==> config.mk <==
export PLATFORM = asap7
export DESIGN_NAME = ex_mem_pipe_reg_flat
export DESIGN_NICKNAME = d
export VERILOG_FILES = /design/src/rtl/ex_mem_pipe_reg_if.sv /design/src/rtl/ex_mem_pipe_reg.sv /design/src/flat_wrapper.sv
export SDC_FILE = /design/constraint.sdc
export NUM_CORES = 1
export LEC_CHECK = 0
export BUFFER_PORTS_ARGS = -buffer_cell BUFx2_ASAP7_75t_R
export CAP_MARGIN = 25
export CORE_UTILIZATION = 47
export CORNER = BC
export CTS_BUF_LIST = BUFx16f_ASAP7_75t_R
export CTS_CLUSTER_SIZE = 16
export DETAILED_ROUTE_END_ITERATION = 10
export GPL_ROUTABILITY_DRIVEN = 0
export GPL_TIMING_DRIVEN = 0
export PLACE_DENSITY = 0.83
export SLEW_MARGIN = 30
export SYNTH_ARGS = -nofsm -noshare
export SYNTH_HDL_FRONTEND = slang
export SYNTH_SLANG_ARGS = --single-unit
==> constraint.sdc <==
# times in ps, capacitances in fF
create_clock -name Clk -period 290 [get_ports Clk]
set_clock_uncertainty 20 [all_clocks]
set_input_delay 29 -clock Clk [delete_from_list [all_inputs] [get_ports Clk]]
set_output_delay 29 -clock Clk [all_outputs]
set_load 1 [all_outputs]
==> src/rtl/ex_mem_pipe_reg_if.sv <==
`default_nettype none
// ---------------------------------------------------------------------------
// ex_mem_pipe_reg_if : valid/ready bus carrying one EX/MEM pipeline entry
// Revision: 1.0
// ---------------------------------------------------------------------------
interface ex_mem_pipe_reg_if #(
   parameter int DATA_W = 32,
   parameter int REG_W  = 5
);
   logic              Valid;
   logic              Ready;
   logic              WBrw;
   logic              WBmtoreg;
   logic              Branch;
   logic              MemRead;
   logic              MemWrite;
   logic [DATA_W-1:0] addResult;
   logic              zero;
   logic [DATA_W-1:0] ALUResult;
   logic [DATA_W-1:0] readData2;
   logic [REG_W-1:0]  ExtoMemWB;

   modport master (
      output Valid, WBrw, WBmtoreg, Branch, MemRead, MemWrite,
             addResult, zero, ALUResult, readData2, ExtoMemWB,
      input  Ready
   );

   modport slave (
      input  Valid, WBrw, WBmtoreg, Branch, MemRead, MemWrite,
             addResult, zero, ALUResult, readData2, ExtoMemWB,
      output Ready
   );
endinterface
`default_nettype wire

==> src/rtl/ex_mem_pipe_reg.sv <==
`default_nettype none
// ---------------------------------------------------------------------------
// ex_mem_pipe_reg : EX/MEM pipeline register, optional skid, flush, stall count
// Revision: 1.0
// ---------------------------------------------------------------------------
module ex_mem_pipe_reg #(
   parameter int DATA_W = 32,
   parameter int REG_W  = 5,
   parameter int SKID   = 1,
   parameter int CNT_W  = 16
) (
   input  wire logic             Clk,
   input  wire logic             Rst,
   input  wire logic             Flush,
   ex_mem_pipe_reg_if.slave      ex_side,
   ex_mem_pipe_reg_if.master     mem_side,
   output logic                  OutPCSrc,
   output logic [CNT_W-1:0]      StallCnt
);

   typedef struct packed {
      logic              wb_rw;
      logic              wb_mtoreg;
      logic              branch;
      logic              mem_read;
      logic              mem_write;
      logic [DATA_W-1:0] add_result;
      logic              zero;
      logic [DATA_W-1:0] alu_result;
      logic [DATA_W-1:0] read_data2;
      logic [REG_W-1:0]  dest;
   } entry_t;

   localparam logic [CNT_W-1:0] c_CNT_MAX = '1;

   entry_t           w_in_entry;
   entry_t           r_main;
   logic             w_out_valid;
   logic             w_in_ready;
   logic             w_accept;
   logic             w_emit;
   logic [CNT_W-1:0] r_stall_cnt;

   assign w_in_entry = '{
      wb_rw:      ex_side.WBrw,
      wb_mtoreg:  ex_side.WBmtoreg,
      branch:     ex_side.Branch,
      mem_read:   ex_side.MemRead,
      mem_write:  ex_side.MemWrite,
      add_result: ex_side.addResult,
      zero:       ex_side.zero,
      alu_result: ex_side.ALUResult,
      read_data2: ex_side.readData2,
      dest:       ex_side.ExtoMemWB
   };

   assign w_accept = ex_side.Valid & w_in_ready;
   assign w_emit   = w_out_valid & mem_side.Ready;

   generate
      if (SKID != 0) begin : g_skid
         typedef enum logic [1:0] {
            ST_EMPTY = 2'd0,
            ST_ONE   = 2'd1,
            ST_FULL  = 2'd2
         } state_t;

         state_t r_state;
         state_t w_state_nxt;
         entry_t r_skid;
         logic   w_load_main_in;
         logic   w_load_main_skid;
         logic   w_load_skid;

         always_ff @(posedge Clk) begin
            if (Rst) begin
               r_state <= ST_EMPTY;
            end else begin
               r_state <= w_state_nxt;
            end
         end

         always_comb begin
            w_state_nxt      = r_state;
            w_load_main_in   = 1'b0;
            w_load_main_skid = 1'b0;
            w_load_skid      = 1'b0;
            if (Flush) begin
               w_state_nxt = ST_EMPTY;
            end else begin
               case (r_state)
                  ST_EMPTY: begin
                     if (w_accept) begin
                        w_state_nxt    = ST_ONE;
                        w_load_main_in = 1'b1;
                     end
                  end
                  ST_ONE: begin
                     if (w_accept && w_emit) begin
                        w_load_main_in = 1'b1;
                     end else if (w_accept) begin
                        w_state_nxt = ST_FULL;
                        w_load_skid = 1'b1;
                     end else if (w_emit) begin
                        w_state_nxt = ST_EMPTY;
                     end
                  end
                  ST_FULL: begin
                     // Skid entry is older than anything upstream, so it moves up first.
                     if (w_emit) begin
                        w_state_nxt      = ST_ONE;
                        w_load_main_skid = 1'b1;
                     end
                  end
                  default: w_state_nxt = ST_EMPTY;
               endcase
            end
         end

         always_ff @(posedge Clk) begin
            if (Rst) begin
               r_main <= '0;
               r_skid <= '0;
            end else begin
               if (w_load_main_in) begin
                  r_main <= w_in_entry;
               end else if (w_load_main_skid) begin
                  r_main <= r_skid;
               end
               if (w_load_skid) begin
                  r_skid <= w_in_entry;
               end
            end
         end

         assign w_out_valid = (r_state != ST_EMPTY);
         assign w_in_ready  = !Rst && (r_state != ST_FULL);
      end else begin : g_flat
         logic r_valid;

         always_ff @(posedge Clk) begin
            if (Rst) begin
               r_valid <= 1'b0;
               r_main  <= '0;
            end else if (Flush) begin
               r_valid <= 1'b0;
            end else if (w_accept) begin
               r_valid <= 1'b1;
               r_main  <= w_in_entry;
            end else if (w_emit) begin
               r_valid <= 1'b0;
            end
         end

         assign w_out_valid = r_valid;
         assign w_in_ready  = !Rst && (!r_valid || mem_side.Ready);
      end
   endgenerate

   always_ff @(posedge Clk) begin
      if (Rst) begin
         r_stall_cnt <= '0;
      end else if (w_out_valid && !mem_side.Ready && !Flush && (r_stall_cnt != c_CNT_MAX)) begin
         r_stall_cnt <= r_stall_cnt + CNT_W'(1);
      end
   end

   assign ex_side.Ready      = w_in_ready;
   assign mem_side.Valid     = w_out_valid;
   // Control bits are gated so an empty stage looks like a bubble downstream.
   assign mem_side.WBrw      = w_out_valid & r_main.wb_rw;
   assign mem_side.WBmtoreg  = w_out_valid & r_main.wb_mtoreg;
   assign mem_side.Branch    = w_out_valid & r_main.branch;
   assign mem_side.MemRead   = w_out_valid & r_main.mem_read;
   assign mem_side.MemWrite  = w_out_valid & r_main.mem_write;
   assign mem_side.addResult = r_main.add_result;
   assign mem_side.zero      = r_main.zero;
   assign mem_side.ALUResult = r_main.alu_result;
   assign mem_side.readData2 = r_main.read_data2;
   assign mem_side.ExtoMemWB = r_main.dest;
   assign OutPCSrc           = w_out_valid & r_main.branch & r_main.zero;
   assign StallCnt           = r_stall_cnt;

endmodule
`default_nettype wire

==> src/flat_wrapper.sv <==
// flat-port wrapper written by rule: the top's interface ports become plain ports
module ex_mem_pipe_reg_flat 
#(
   parameter int DATA_W = 32,
   parameter int REG_W  = 5,
   parameter int SKID   = 1,
   parameter int CNT_W  = 16
)
  (Clk, Rst, Flush, OutPCSrc, StallCnt, ex_side_Valid, ex_side_WBrw, ex_side_WBmtoreg, ex_side_Branch, ex_side_MemRead, ex_side_MemWrite, ex_side_addResult, ex_side_zero, ex_side_ALUResult, ex_side_readData2, ex_side_ExtoMemWB, ex_side_Ready, mem_side_Valid, mem_side_WBrw, mem_side_WBmtoreg, mem_side_Branch, mem_side_MemRead, mem_side_MemWrite, mem_side_addResult, mem_side_zero, mem_side_ALUResult, mem_side_readData2, mem_side_ExtoMemWB, mem_side_Ready);
  ex_mem_pipe_reg_if #(.DATA_W(DATA_W), .REG_W(REG_W)) ex_side_i ();
  ex_mem_pipe_reg_if #(.DATA_W(DATA_W), .REG_W(REG_W)) mem_side_i ();
  input  wire logic Clk;
  input  wire logic Rst;
  input  wire logic Flush;
  output logic OutPCSrc;
  output logic [CNT_W-1:0] StallCnt;
  input wire logic [$bits(ex_side_i.Valid)-1:0] ex_side_Valid;
  input wire logic [$bits(ex_side_i.WBrw)-1:0] ex_side_WBrw;
  input wire logic [$bits(ex_side_i.WBmtoreg)-1:0] ex_side_WBmtoreg;
  input wire logic [$bits(ex_side_i.Branch)-1:0] ex_side_Branch;
  input wire logic [$bits(ex_side_i.MemRead)-1:0] ex_side_MemRead;
  input wire logic [$bits(ex_side_i.MemWrite)-1:0] ex_side_MemWrite;
  input wire logic [$bits(ex_side_i.addResult)-1:0] ex_side_addResult;
  input wire logic [$bits(ex_side_i.zero)-1:0] ex_side_zero;
  input wire logic [$bits(ex_side_i.ALUResult)-1:0] ex_side_ALUResult;
  input wire logic [$bits(ex_side_i.readData2)-1:0] ex_side_readData2;
  input wire logic [$bits(ex_side_i.ExtoMemWB)-1:0] ex_side_ExtoMemWB;
  output wire logic [$bits(ex_side_i.Ready)-1:0] ex_side_Ready;
  output wire logic [$bits(mem_side_i.Valid)-1:0] mem_side_Valid;
  output wire logic [$bits(mem_side_i.WBrw)-1:0] mem_side_WBrw;
  output wire logic [$bits(mem_side_i.WBmtoreg)-1:0] mem_side_WBmtoreg;
  output wire logic [$bits(mem_side_i.Branch)-1:0] mem_side_Branch;
  output wire logic [$bits(mem_side_i.MemRead)-1:0] mem_side_MemRead;
  output wire logic [$bits(mem_side_i.MemWrite)-1:0] mem_side_MemWrite;
  output wire logic [$bits(mem_side_i.addResult)-1:0] mem_side_addResult;
  output wire logic [$bits(mem_side_i.zero)-1:0] mem_side_zero;
  output wire logic [$bits(mem_side_i.ALUResult)-1:0] mem_side_ALUResult;
  output wire logic [$bits(mem_side_i.readData2)-1:0] mem_side_readData2;
  output wire logic [$bits(mem_side_i.ExtoMemWB)-1:0] mem_side_ExtoMemWB;
  input wire logic [$bits(mem_side_i.Ready)-1:0] mem_side_Ready;
  assign ex_side_i.Valid = ex_side_Valid;
  assign ex_side_i.WBrw = ex_side_WBrw;
  assign ex_side_i.WBmtoreg = ex_side_WBmtoreg;
  assign ex_side_i.Branch = ex_side_Branch;
  assign ex_side_i.MemRead = ex_side_MemRead;
  assign ex_side_i.MemWrite = ex_side_MemWrite;
  assign ex_side_i.addResult = ex_side_addResult;
  assign ex_side_i.zero = ex_side_zero;
  assign ex_side_i.ALUResult = ex_side_ALUResult;
  assign ex_side_i.readData2 = ex_side_readData2;
  assign ex_side_i.ExtoMemWB = ex_side_ExtoMemWB;
  assign ex_side_Ready = ex_side_i.Ready;
  assign mem_side_Valid = mem_side_i.Valid;
  assign mem_side_WBrw = mem_side_i.WBrw;
  assign mem_side_WBmtoreg = mem_side_i.WBmtoreg;
  assign mem_side_Branch = mem_side_i.Branch;
  assign mem_side_MemRead = mem_side_i.MemRead;
  assign mem_side_MemWrite = mem_side_i.MemWrite;
  assign mem_side_addResult = mem_side_i.addResult;
  assign mem_side_zero = mem_side_i.zero;
  assign mem_side_ALUResult = mem_side_i.ALUResult;
  assign mem_side_readData2 = mem_side_i.readData2;
  assign mem_side_ExtoMemWB = mem_side_i.ExtoMemWB;
  assign mem_side_i.Ready = mem_side_Ready;
  ex_mem_pipe_reg #(.DATA_W(DATA_W), .REG_W(REG_W), .SKID(SKID), .CNT_W(CNT_W)) u_core (.Clk(Clk), .Rst(Rst), .Flush(Flush), .ex_side(ex_side_i), .mem_side(mem_side_i), .OutPCSrc(OutPCSrc), .StallCnt(StallCnt));
endmodule
==> summary.md, run 1 <==
| Metric | Value |
|---|---|
| Min setup slack post-route | `37.3 ps` |
| Min-delay worst type | `in -> reg` |
| Status | `finished clean` |
| DR WL/cell | `1.95 um` |
| Slew HR | `78.9%` |
| # diodes | `0` |
| Die ar. | `414 sq um` |
| Total Wirelength | `3880 um` |
| CTS tree | `built` |
| Arrival time worst endpoint | `280 ps` |
| Final worst path period share | `87.1%` |
| Post-synth top cells | `233 x INVx1, 232 x DFFHQNx1, 165 x BUFx2` |
| Slew @ Worst Pin | `67.5 ps` |
| Initial DRT Pass Iterations | `4` |
| CTS H-tree lvls | `1` |
| Ys flop type | `DFFHQNx1` |
| Height of the die | `20.3 um` |
| Vias | `13100` |
| Pwr per Cell Area | `12500 mW/mm^2` |
| Synth Instances | `1272` |
| Startpoint types | `flip-flop` |
| Clock tree buffer depth | `3` |
| Setup bufs post-CTS | `0` |
| Multi-input combinational cell area | `65.2 sq um` |
| WP data required | `317 ps` |
| Final Power | `2.61 mW` |
| Max Slew Vio Count | `0` |
| Total global routing overflow | `0` |
| Routed vias/inst | `6.55` |
| Unrepaired setup endpoints after global routing | `false` |
| Max Fclk | `3960 MHz` |
| Synthesized area | `158 sq um` |
| Cell variety after synth | `32` |
| Synth area leader | `DFFHQNx1` |
| Share of post-route cells with drive strength above 1 | `54.8%` |
| Leak | `136 nW` |
| Finish-stage setup viols | `0` |
| Ports | `238` |
| Routed Antenna Nets | `0` |
| Setup_tns | `0 ps` |
| MaxCap Viol Count | `0` |
| First-pass GRT wire length | `6070 um` |
| Synth Area per Inst | `0.124 sq um` |
| Worst-Skew Late Latency | `57 ps` |
| Core Region | `331 sq um` |
| Vias in the first global route | `12700` |
| Register bit total from synthesis | `232` |
| Total Routing Usage GR | `11.2%` |
| Fill count | `1495` |
| Post-DP HPWL | `2540 um` |
| Async SR Flop Fraction | `0%` |
| Rows | `67` |
| Worst-path maximum fanout | `10` |
| Clock buffer count from CTS | `18` |
| Initial DRC Count | `184` |
| Layout Nets | `1971` |
| Initial core utilization | `47.7%` |
| Max rail drop VDD | `5.91 mV` |
| Clock slew at reported path FFs | `11 ps` |
| Largest net degree at the start of global routing | `17` |
| Seq/Total Area, Yosys | `42.8%` |
| Minimum clock period | `253 ps` |
| Share of the synthesized area in the top cell type | `42.8%` |
| CTS root buffer | `BUFx16f` |
| Final hold vios | `0` |
| Die span in x | `20.3 um` |
| Final Hold Slack | `4.00 ps` |
| CTS Sinks | `232` |
| Post-Place Worst Slack | `38.6 ps` |
| Synth warn | `1` |
| Sequential cell area | `67.7 sq um` |
| Top cells by area, synth | `DFFHQNx1 43%, AO22x1 9.0%, OA211x2 8.0%` |
| Area growth syn-to-layout | `32.7%` |
| Drc violations | `0` |
| Top-count cell post-synth | `INVx1` |
| Syn nets | `1384` |
| Crit Path Class | `reg -> reg` |
| Worst Setup End Kind | `flip-flop` |
| IO Port Bufs | `235` |
timing repair:
action	in CTS	in global routing
endpoints found under the hold margin	223	1
hold buffers	331	1
gates resized for setup	0	0
registers in the layout, indices dropped and copies added (netlist names):
register and cells:
u_core.StallCnt 16, u_core.mem_side.addResult 32, u_core.r_main 5, u_core.mem_side.ExtoMemWB 5
u_core.mem_side.zero 1, u_core.g_skid.r_skid 107, u_core.mem_side.ALUResult 32, u_core.g_skid.r_state 2
u_core.mem_side.readData2 32
worst paths after layout:
check | startpoint | to | slack [ps] | depth (start not counted)
worst min-delay path | ex_side_Valid | u_core.g_skid.r_state[0] | 4 | 5
worst min register to register | u_core.StallCnt[3] | u_core.StallCnt[3] | 20 | 1
worst max register to register | u_core.g_skid.r_state[1] | u_core.mem_side.ALUResult[21] | 37 | 8
worst max-delay path | u_core.g_skid.r_state[1] | u_core.mem_side.ALUResult[21] | 37 | 8
report_power, final:
part	internal, mW	switching [mW]	total [mW]	leakage [nW]
Clock	0.598	0.451	1.05	6.29
Sequential	1.25	0.0191	1.27	38.2
Combinational	0.173	0.124	0.297	91.6
Total	2.02	0.594	2.61	136
final cells by class:
cell class                      count  share of cell area [%]
Sequential cell                   232                    32.3
Multi-Input combinational cell    619                    31.1
Timing Repair Buffer              567                    19.7
Buffer                            188                    7.13
Inverter                          233                    4.86
Clock buffer                       19                    2.91
Tap cell                          134                    1.86
Clock inverter                      1                   0.153
routing by layer:
layer,global-route usage [%],routed length [um]
M7,0,0
M6,0,0
M5,2.90,165
M4,2.98,431
M3,24.2,1920
M2,23.9,1360
critical path: stages (launching register included):
cell and delay (ps):
DFFHQNx1 50, INVx1 17, AND4x1 50, OR2x2 25
BUFx6f 16, BUFx12f 18, BUFx12f 16, NOR2x1 8
OA21x2 18
cell usage in the layout (no fill, tap or decap), types with 3 or more instances in the layout:
master      n
OR2x2       5
AND4x2      3
AND3x1      3
BUFx16f    19
BUFx12f     4
AND2x2      6
NOR2x1    118
DFFHQNx1  232
NAND2x1   110
INVx1     233
BUFx3      15
OR3x1       8
OA21x2    111
BUFx6f      3
AND3x2      3
OR4x1       6
OA211x2   108
OAI21x1     4
AO21x1      7
BUFx2     732
AO22x1    108
cells by family after synthesis:
group                  after synthesis  share of synthesized area (%)
AND/OR/NAND/NOR                    271                           15.4
AO/OA/AOI/OAI                      346                           25.7
buffers and inverters              421                           15.9
XOR/XNOR                             2                          0.203
flip-flops                         232                           42.8
metrics by stage:
stage                     std cells  utilization (%)  area, sq um
after floorplan                1272                -          158
after global placement         1641             54.1          179
after detailed placement       1641             54.1          179
after CTS                      1992             63.3          210
after global routing           1993             63.3          210
final                          1993             63.3          210
Power figures use the tool's default switching activity.
==> run 2: changes to the inputs <==
--- a/config.mk
+++ b/config.mk
@@ -8,3 +8,2 @@
 export BUFFER_PORTS_ARGS = -buffer_cell BUFx2_ASAP7_75t_R
-export CAP_MARGIN = 25
 export CORE_UTILIZATION = 47
@@ -16,3 +15,3 @@
 export GPL_TIMING_DRIVEN = 0
-export PLACE_DENSITY = 0.83
+export PLACE_DENSITY = 0.71
 export SLEW_MARGIN = 30
--- a/constraint.sdc
+++ b/constraint.sdc
@@ -5,2 +5,2 @@
 set_output_delay 29 -clock Clk [all_outputs]
-set_load 1 [all_outputs]
+set_load 2 [all_outputs]
==> summary.md, run 2 (same netlist as run 1, synthesis figures left out) <==
| Metric | Value |
|---|---|
| Drc violations | `0 (unchanged)` |
| Util after Layout | `63.2% (-0.11 points)` |
| Most used cell, CP | `BUFx2` |
| Vias | `12600 (-3.2%)` |
| First-pass GRT wire length | `5840 um (-3.7%)` |
| Routed vias/inst | `6.35 (-3.0%)` |
| Buffers & Inverters on Critical Path | `4 (unchanged)` |
| Worst-path maximum fanout | `10 (unchanged)` |
| Sequential cell area | `67.7 sq um (unchanged)` |
| Max Fclk | `3910 MHz (-1.2%)` |
| Total global routing overflow | `0 (unchanged)` |
| Delay-heaviest family, CP | `buffers and inverters` |
| CP peak stage delay | `49 ps (about the same)` |
| Startpoint types | `flip-flop` |
| Multi-input combinational cell area | `65.2 sq um (unchanged)` |
| CTS root buffer | `BUFx16f` |
| Clock slew at reported path FFs | `10 ps (about the same)` |
| Total Wirelength | `3690 um (-4.9%)` |
| Final worst path period share | `88.2% (+1.0 points)` |
| Finished layout cell area | `209 sq um (-0.17%)` |
| Most frequent cells in the layout | `727 x BUFx2, 233 x INVx1, 232 x DFFHQNx1` |
| Total Routing Usage GR | `10.7% (-0.47 points)` |
| WP data required | `316 ps (about the same)` |
| IO Port Bufs | `235 (unchanged)` |
| Largest reg by FF count | `u_core.g_skid.r_skid` |
| Slew HR | `77.7% (-1.2 points)` |
| Ports | `238 (unchanged)` |
| Die span in x | `20.3 um (unchanged)` |
| M4 routed WL | `323 um (-25%)` |
| Initial DRC Count | `159 (-14%)` |
| Post-DP HPWL | `2520 um (-0.77%)` |
| Pwr per Cell Area | `12500 mW/mm^2 (+0.36%)` |
| CTS tree | `built` |
| Routed Antenna Nets | `0 (unchanged)` |
| Clock buffer count from CTS | `18 (unchanged)` |
| Crit path cell chain | `OR2x2 -> OR4x1 -> BUFx2 -> BUFx2 -> BUFx2 -> OA211x2 -> BUFx2` |
| Worst Setup End Kind | `flip-flop` |
| Share of post-route cells with drive strength above 1 | `54.7% (-0.12 points)` |
| Flop-to-flop setup slack | `34 ps (-3 ps)` |
| Clock tree buffer depth | `3 (unchanged)` |
| Leak | `136 nW (-0.38%)` |
| Worst-Skew Late Latency | `54 ps (-4 ps)` |
| Die ar. | `414 sq um (unchanged)` |
| Arrival time worst endpoint | `281 ps (+2 ps)` |
| Finish-stage setup viols | `0 (unchanged)` |
| Fill count | `1783 (+19%)` |
| Max layer used | `M5` |
| Minimum clock period | `256 ps (+2.97 ps)` |
| Final Power | `2.62 mW (+0.19%)` |
| Vias in the first global route | `12400 (-2.5%)` |
| Hold buffer count at CTS | `320 (-3.3%)` |
| Final hold vios | `0 (unchanged)` |
| Initial core utilization | `47.7% (unchanged)` |
| Final Hold Slack | `3.19 ps (-0.812 ps)` |
| Crit Path Class | `reg -> reg` |
| Largest net degree at the start of global routing | `17 (unchanged)` |
| Unrepaired setup endpoints after global routing | `false` |
| CTS resizes | `0 (unchanged)` |
| Height of the die | `20.3 um (unchanged)` |
| Core Region | `331 sq um (unchanged)` |
| # diodes | `0 (unchanged)` |
| DR WL/cell | `1.85 um (-4.7%)` |
| Worst path slowest cell | `DFFHQNx1` |
| Rows | `67 (unchanged)` |
| Status | `finished clean` |
| Setup bufs post-CTS | `0 (unchanged)` |
| Routed length on M2 | `1430 um (+5.2%)` |
| Routed M3 length | `1790 um (-6.9%)` |
| Min-delay worst type | `in -> reg` |
| Area growth syn-to-layout | `32.5%` |
| Setup_tns | `0 ps (unchanged)` |
| Max FFs per register | `107 (unchanged)` |
| CTS H-tree lvls | `1 (unchanged)` |
| Max rail drop VDD | `7.48 mV (+27%)` |
| Initial DRT Pass Iterations | `3 (-1)` |
| CTS Sinks | `232 (unchanged)` |
| Max Slew Vio Count | `0 (unchanged)` |
| Slew @ Worst Pin | `71.3 ps (+3.81 ps)` |
| Most common cell after layout, fill and taps aside | `BUFx2` |
| Layout Nets | `1966 (-0.25%)` |
| Cell Area, Placed | `179 sq um (unchanged)` |
| MaxCap Viol Count | `0 (unchanged)` |
[run 2: layout make-up]
type	count	share of cell area, %
Inverter	233	4.87
Sequential cell	232	32.3
Clock inverter	1	0.153
Buffer	188	7.14
Multi-Input combinational cell	619	31.2
Tap cell	134	1.87
Clock buffer	19	2.91
Timing Repair Buffer	562	19.6
[run 2: path summary, 6_finish.rpt]
check	start	to	cells past startpoint
worst min register to register	u_core.StallCnt[3]	u_core.StallCnt[3]	1
worst max register to register	u_core.g_skid.r_state[0]	u_core.g_skid.r_skid[64]	7
worst min-delay path	ex_side_ALUResult[0]	u_core.g_skid.r_skid[37]	4
worst max-delay path	u_core.g_skid.r_state[0]	u_core.g_skid.r_skid[64]	7
[run 2: worst register-to-register path: cells and delay by family (launching register included)]
kind | cells | stage delay [ps]
compound gates | 1 | 30
flops | 1 | 49
simple gates | 2 | 52
buf+inv | 4 | 97
[run 2: layer usage]
metal / GRT usage (%) / up-vias
M7: 0 / -
M6: 0 / 0
M5: 2.54 / 0
M4: 2.57 / 138
M3: 22.8 / 655
M2: 23.9 / 6664
M1: - / 5173
[run 2: stage by stage]
step	worst slack (ps)	instances
finish	34.3	1988
global route	30.5	1988
CTS	36.8	1981
detailed placement	42.9	1641
global placement	42.6	1641
floorplan	57.3	1272
[run 2: power by group]
group | internal [mW] | switching [mW]
combinational | 0.174 | 0.130
clock | 0.598 | 0.449
sequential | 1.25 | 0.0188
total | 2.02 | 0.597
==> run 3: changes to the inputs <==
- ABC_AREA: default -> 1
- PLACE_DENSITY: 0.71 -> 0.7
==> summary.md, run 3 <==
| Metric | Value |
|---|---|
| Status | `finished clean` |
| Max Fclk | `3670 MHz (-6.2%)` |
| Initial DRT Pass Iterations | `4 (+1)` |
| Arrival time worst endpoint | `298 ps (+17 ps)` |
| M4 routed WL | `427 um (+32%)` |
| CP peak stage delay | `56 ps (+7 ps)` |
| Placed cell count | `1800 (+9.7%)` |
| Total Routing Usage GR | `11.4% (+0.69 points)` |
| Clock tree buffer depth | `3 (unchanged)` |
| Async SR Flop Fraction | `0% (unchanged)` |
| Area growth syn-to-layout | `37.7%` |
| Worst-Skew Late Latency | `56 ps (+2 ps)` |
| DR WL/cell | `1.88 um (+1.3%)` |
| Setup_tns | `0 ps (unchanged)` |
| Worst R2R Start | `u_core.g_skid.r_state[0]` |
| Setup bufs post-CTS | `0 (unchanged)` |
| Minimum clock period | `273 ps (+17.0 ps)` |
| Clock buffer count from CTS | `18 (unchanged)` |
| Synthesized area | `171 sq um (+8.3%)` |
| Most common cell after layout, fill and taps aside | `BUFx2` |
| CTS resizes | `0 (unchanged)` |
| Final worst path period share | `94.0% (+5.9 points)` |
| Share of post-route cells with drive strength above 1 | `50.3% (-4.3 points)` |
| Rows | `70 (+4.5%)` |
| Crit Reg-Reg Endpoint | `u_core.mem_side.readData2[0]` |
| Finish-stage setup viols | `0 (unchanged)` |
| # diodes | `0 (unchanged)` |
| Total Wirelength | `4370 um (+18%)` |
| Most frequent cells in the layout | `899 x BUFx2, 235 x INVx1, 232 x DFFHQNx1` |
| Register bit total from synthesis | `232 (unchanged)` |
| Top cells by area, synth | `DFFHQNx1 40%, AOI21x1 8.5%, OAI21x1 7.7%` |
| Clock slew at reported path FFs | `14 ps (+3 ps)` |
| Vias | `14800 (+17%)` |
| Synth Instances | `1423 (+12%)` |
| FF-to-FF path depth | `10 (+3)` |
| Post-DP HPWL | `2870 um (+13%)` |
| CTS tree | `built` |
| Height of the die | `21.1 um (+3.7%)` |
| Die span in x | `21.1 um (+3.7%)` |
| Pwr per Cell Area | `11900 mW/mm^2 (-5.1%)` |
| Cell Area, Placed | `193 sq um (+7.5%)` |
| MaxCap Viol Count | `0 (unchanged)` |
| Seq/Total Area, Yosys | `39.5% (-3.3 points)` |
| Max Slew Vio Count | `0 (unchanged)` |
| CTS root buffer | `BUFx16f` |
| Total global routing overflow | `0 (unchanged)` |
| Ys flop type | `DFFHQNx1` |
| Drc violations | `0 (unchanged)` |
| Flop-to-flop setup slack | `17 ps (-17 ps)` |
| GRT M3 Usage | `23.9% (+1.1 points)` |
| Unrepaired setup endpoints after global routing | `false` |
| Crit Path Class | `reg -> reg` |
| Leak | `147 nW (+8.1%)` |
| Routed length on M2 | `1610 um (+12%)` |
| Final Power | `2.79 mW (+6.8%)` |
| Core Region | `359 sq um (+8.5%)` |
| Routed M3 length | `2190 um (+23%)` |
| Worst Setup End Kind | `flip-flop` |
| Die ar. | `444 sq um (+7.5%)` |
| First-pass GRT wire length | `6560 um (+12%)` |
| Vias in the first global route | `13600 (+10%)` |
| Ports | `238 (unchanged)` |
| GRT M4 Usage | `2.78% (+0.21 points)` |
| Largest reg by FF count | `u_core.g_skid.r_skid` |
| Post-synth top cells | `235 x INVx1, 232 x DFFHQNx1, 159 x BUFx2` |
| Initial core utilization | `47.6% (-0.084 points)` |
| Synth warn | `1 (unchanged)` |
| M2 GRT Util | `25.8% (+1.9 points)` |
| Syn nets | `1535 (+11%)` |
| Slew HR | `82.1% (+4.4 points)` |
| Layout Nets | `2295 (+17%)` |
| Synth Area per Inst | `0.120 sq um (-3.2%)` |
| Max FFs per register | `107 (unchanged)` |
| Top-count cell post-synth | `INVx1` |
| CTS Sinks | `232 (unchanged)` |
| Routed Antenna Nets | `0 (unchanged)` |
| Worst setup startpoint | `u_core.g_skid.r_state[0]` |
| Largest net degree at the start of global routing | `17 (unchanged)` |
| Synth area leader | `DFFHQNx1` |
| Cell variety after synth | `27 (-16%)` |
| Finished layout cell area | `236 sq um (+13%)` |
| Worst path slowest cell | `DFFHQNx1` |
| Worst-path maximum fanout | `10 (unchanged)` |
| Share of the synthesized area in the top cell type | `39.5% (-3.3 points)` |
| Max rail drop VDD | `6.03 mV (-19%)` |
| Crit path cell chain | `INVx2 -> OR4x1 -> BUFx2 -> BUFx3 -> BUFx3 -> NOR2x1 -> AO21x1 -> OAI21x1 -> AOI21x1 -> BUFx2` |
| Finished Layout Cells | `2323 (+17%)` |
| Min-delay worst type | `in -> reg` |
| Busiest grt layer | `M2` |
| IO Port Bufs | `237 (+0.85%)` |
| Startpoint types | `flip-flop` |
| Final hold vios | `0 (unchanged)` |
| CTS H-tree lvls | `1 (unchanged)` |
| Slew @ Worst Pin | `57.2 ps (-14.2 ps)` |
| Routed vias/inst | `6.35 (about the same)` |
| WP data required | `316 ps (about the same)` |
| Worst setup path end | `u_core.mem_side.readData2[0]` |
| Initial DRC Count | `142 (-11%)` |
run 3: cell types whose count changed after synthesis, moves of 9 or more:
cell and delta:
BUFx4f +11, AO22x1 -108, OA21x2 -109, AOI21x1 +122, NOR2x1 +9, NAND2x1 +23, OAI21x1 +109, AO21x1 +104
run 3: power by group:
part | internal (mW) | switching [mW] | total, mW
registers | 1.25 | 0.0109 | 1.26
clock network | 0.598 | 0.458 | 1.06
logic | 0.253 | 0.221 | 0.475
run 3: cell families after synthesis:
group	after synthesis	synth area share, %
AO/OA/AOI/OAI	458	29.3
buffers and inverters	437	15.2
AND/OR/NAND/NOR	289	15.3
flip-flops	232	39.5
XOR/XNOR	7	0.656
run 3: worst min path at each step:
| stage | start | end | slack [ps] | cells after the start |
|---|---|---|---|---|
| global placement | u_core.StallCnt[9] | u_core.StallCnt[9] | 21 | 1 |
| detailed placement | u_core.StallCnt[9] | u_core.StallCnt[9] | 22 | 1 |
| CTS | ex_side_addResult[12] | u_core.mem_side.addResult[12] | -33 | 3 |
| global route | ex_side_MemWrite | u_core.g_skid.r_skid[102] | -0.05 | 4 |
| finish | ex_side_addResult[13] | u_core.g_skid.r_skid[83] | 2 | 4 |
| floorplan | ex_side_ALUResult[30] | u_core.mem_side.ALUResult[30] | 11 | 2 |
run 3: final cells by class:
type,count,area [sq um]
Tap cell,140,4.08
Fill cell,1854,124
Clock buffer,19,6.09
Inverter,238,10.5
Buffer,199,15.6
Clock inverter,1,0.321
Sequential cell,232,67.7
Multi-Input combinational cell,754,77.4
Timing Repair Buffer,740,53.9
run 3: metrics by stage:
step	hold WS, ps	setup slack [ps]	utilization, %
2_1_floorplan	10.5	60.2	-
3_3_place_gp	20.8	35.7	53.6
3_5_place_dp	21.7	35.3	53.6
4_1_cts	-33.2	23.1	62.8
5_1_grt	-0.0505	11.6	65.6
6_report	1.55	17.3	65.6
run 3: routing by layer:
metal | share of wire (%) | vias up
M1 | - | 5927
M2 | 37 | 7858
M3 | 50 | 826
M4 | 9.8 | 150
M5 | 3.3 | 0
M6 | 0 | 0
M7 | 0 | -
run 3: what timing repair did:
action / CTS / global route
setup endpoints to repair: 0 / 0
hold buffers: 366 / 137
endpoints found under the hold margin: 225 / 124
run 3: critical path, delay by kind of cell (launching register included):
family,cells,cell delay (ps)
DFF,1,56
and+or+nand+nor,2,36
buffers and inverters,5,105
AOI/OAI and AO/OA,3,33
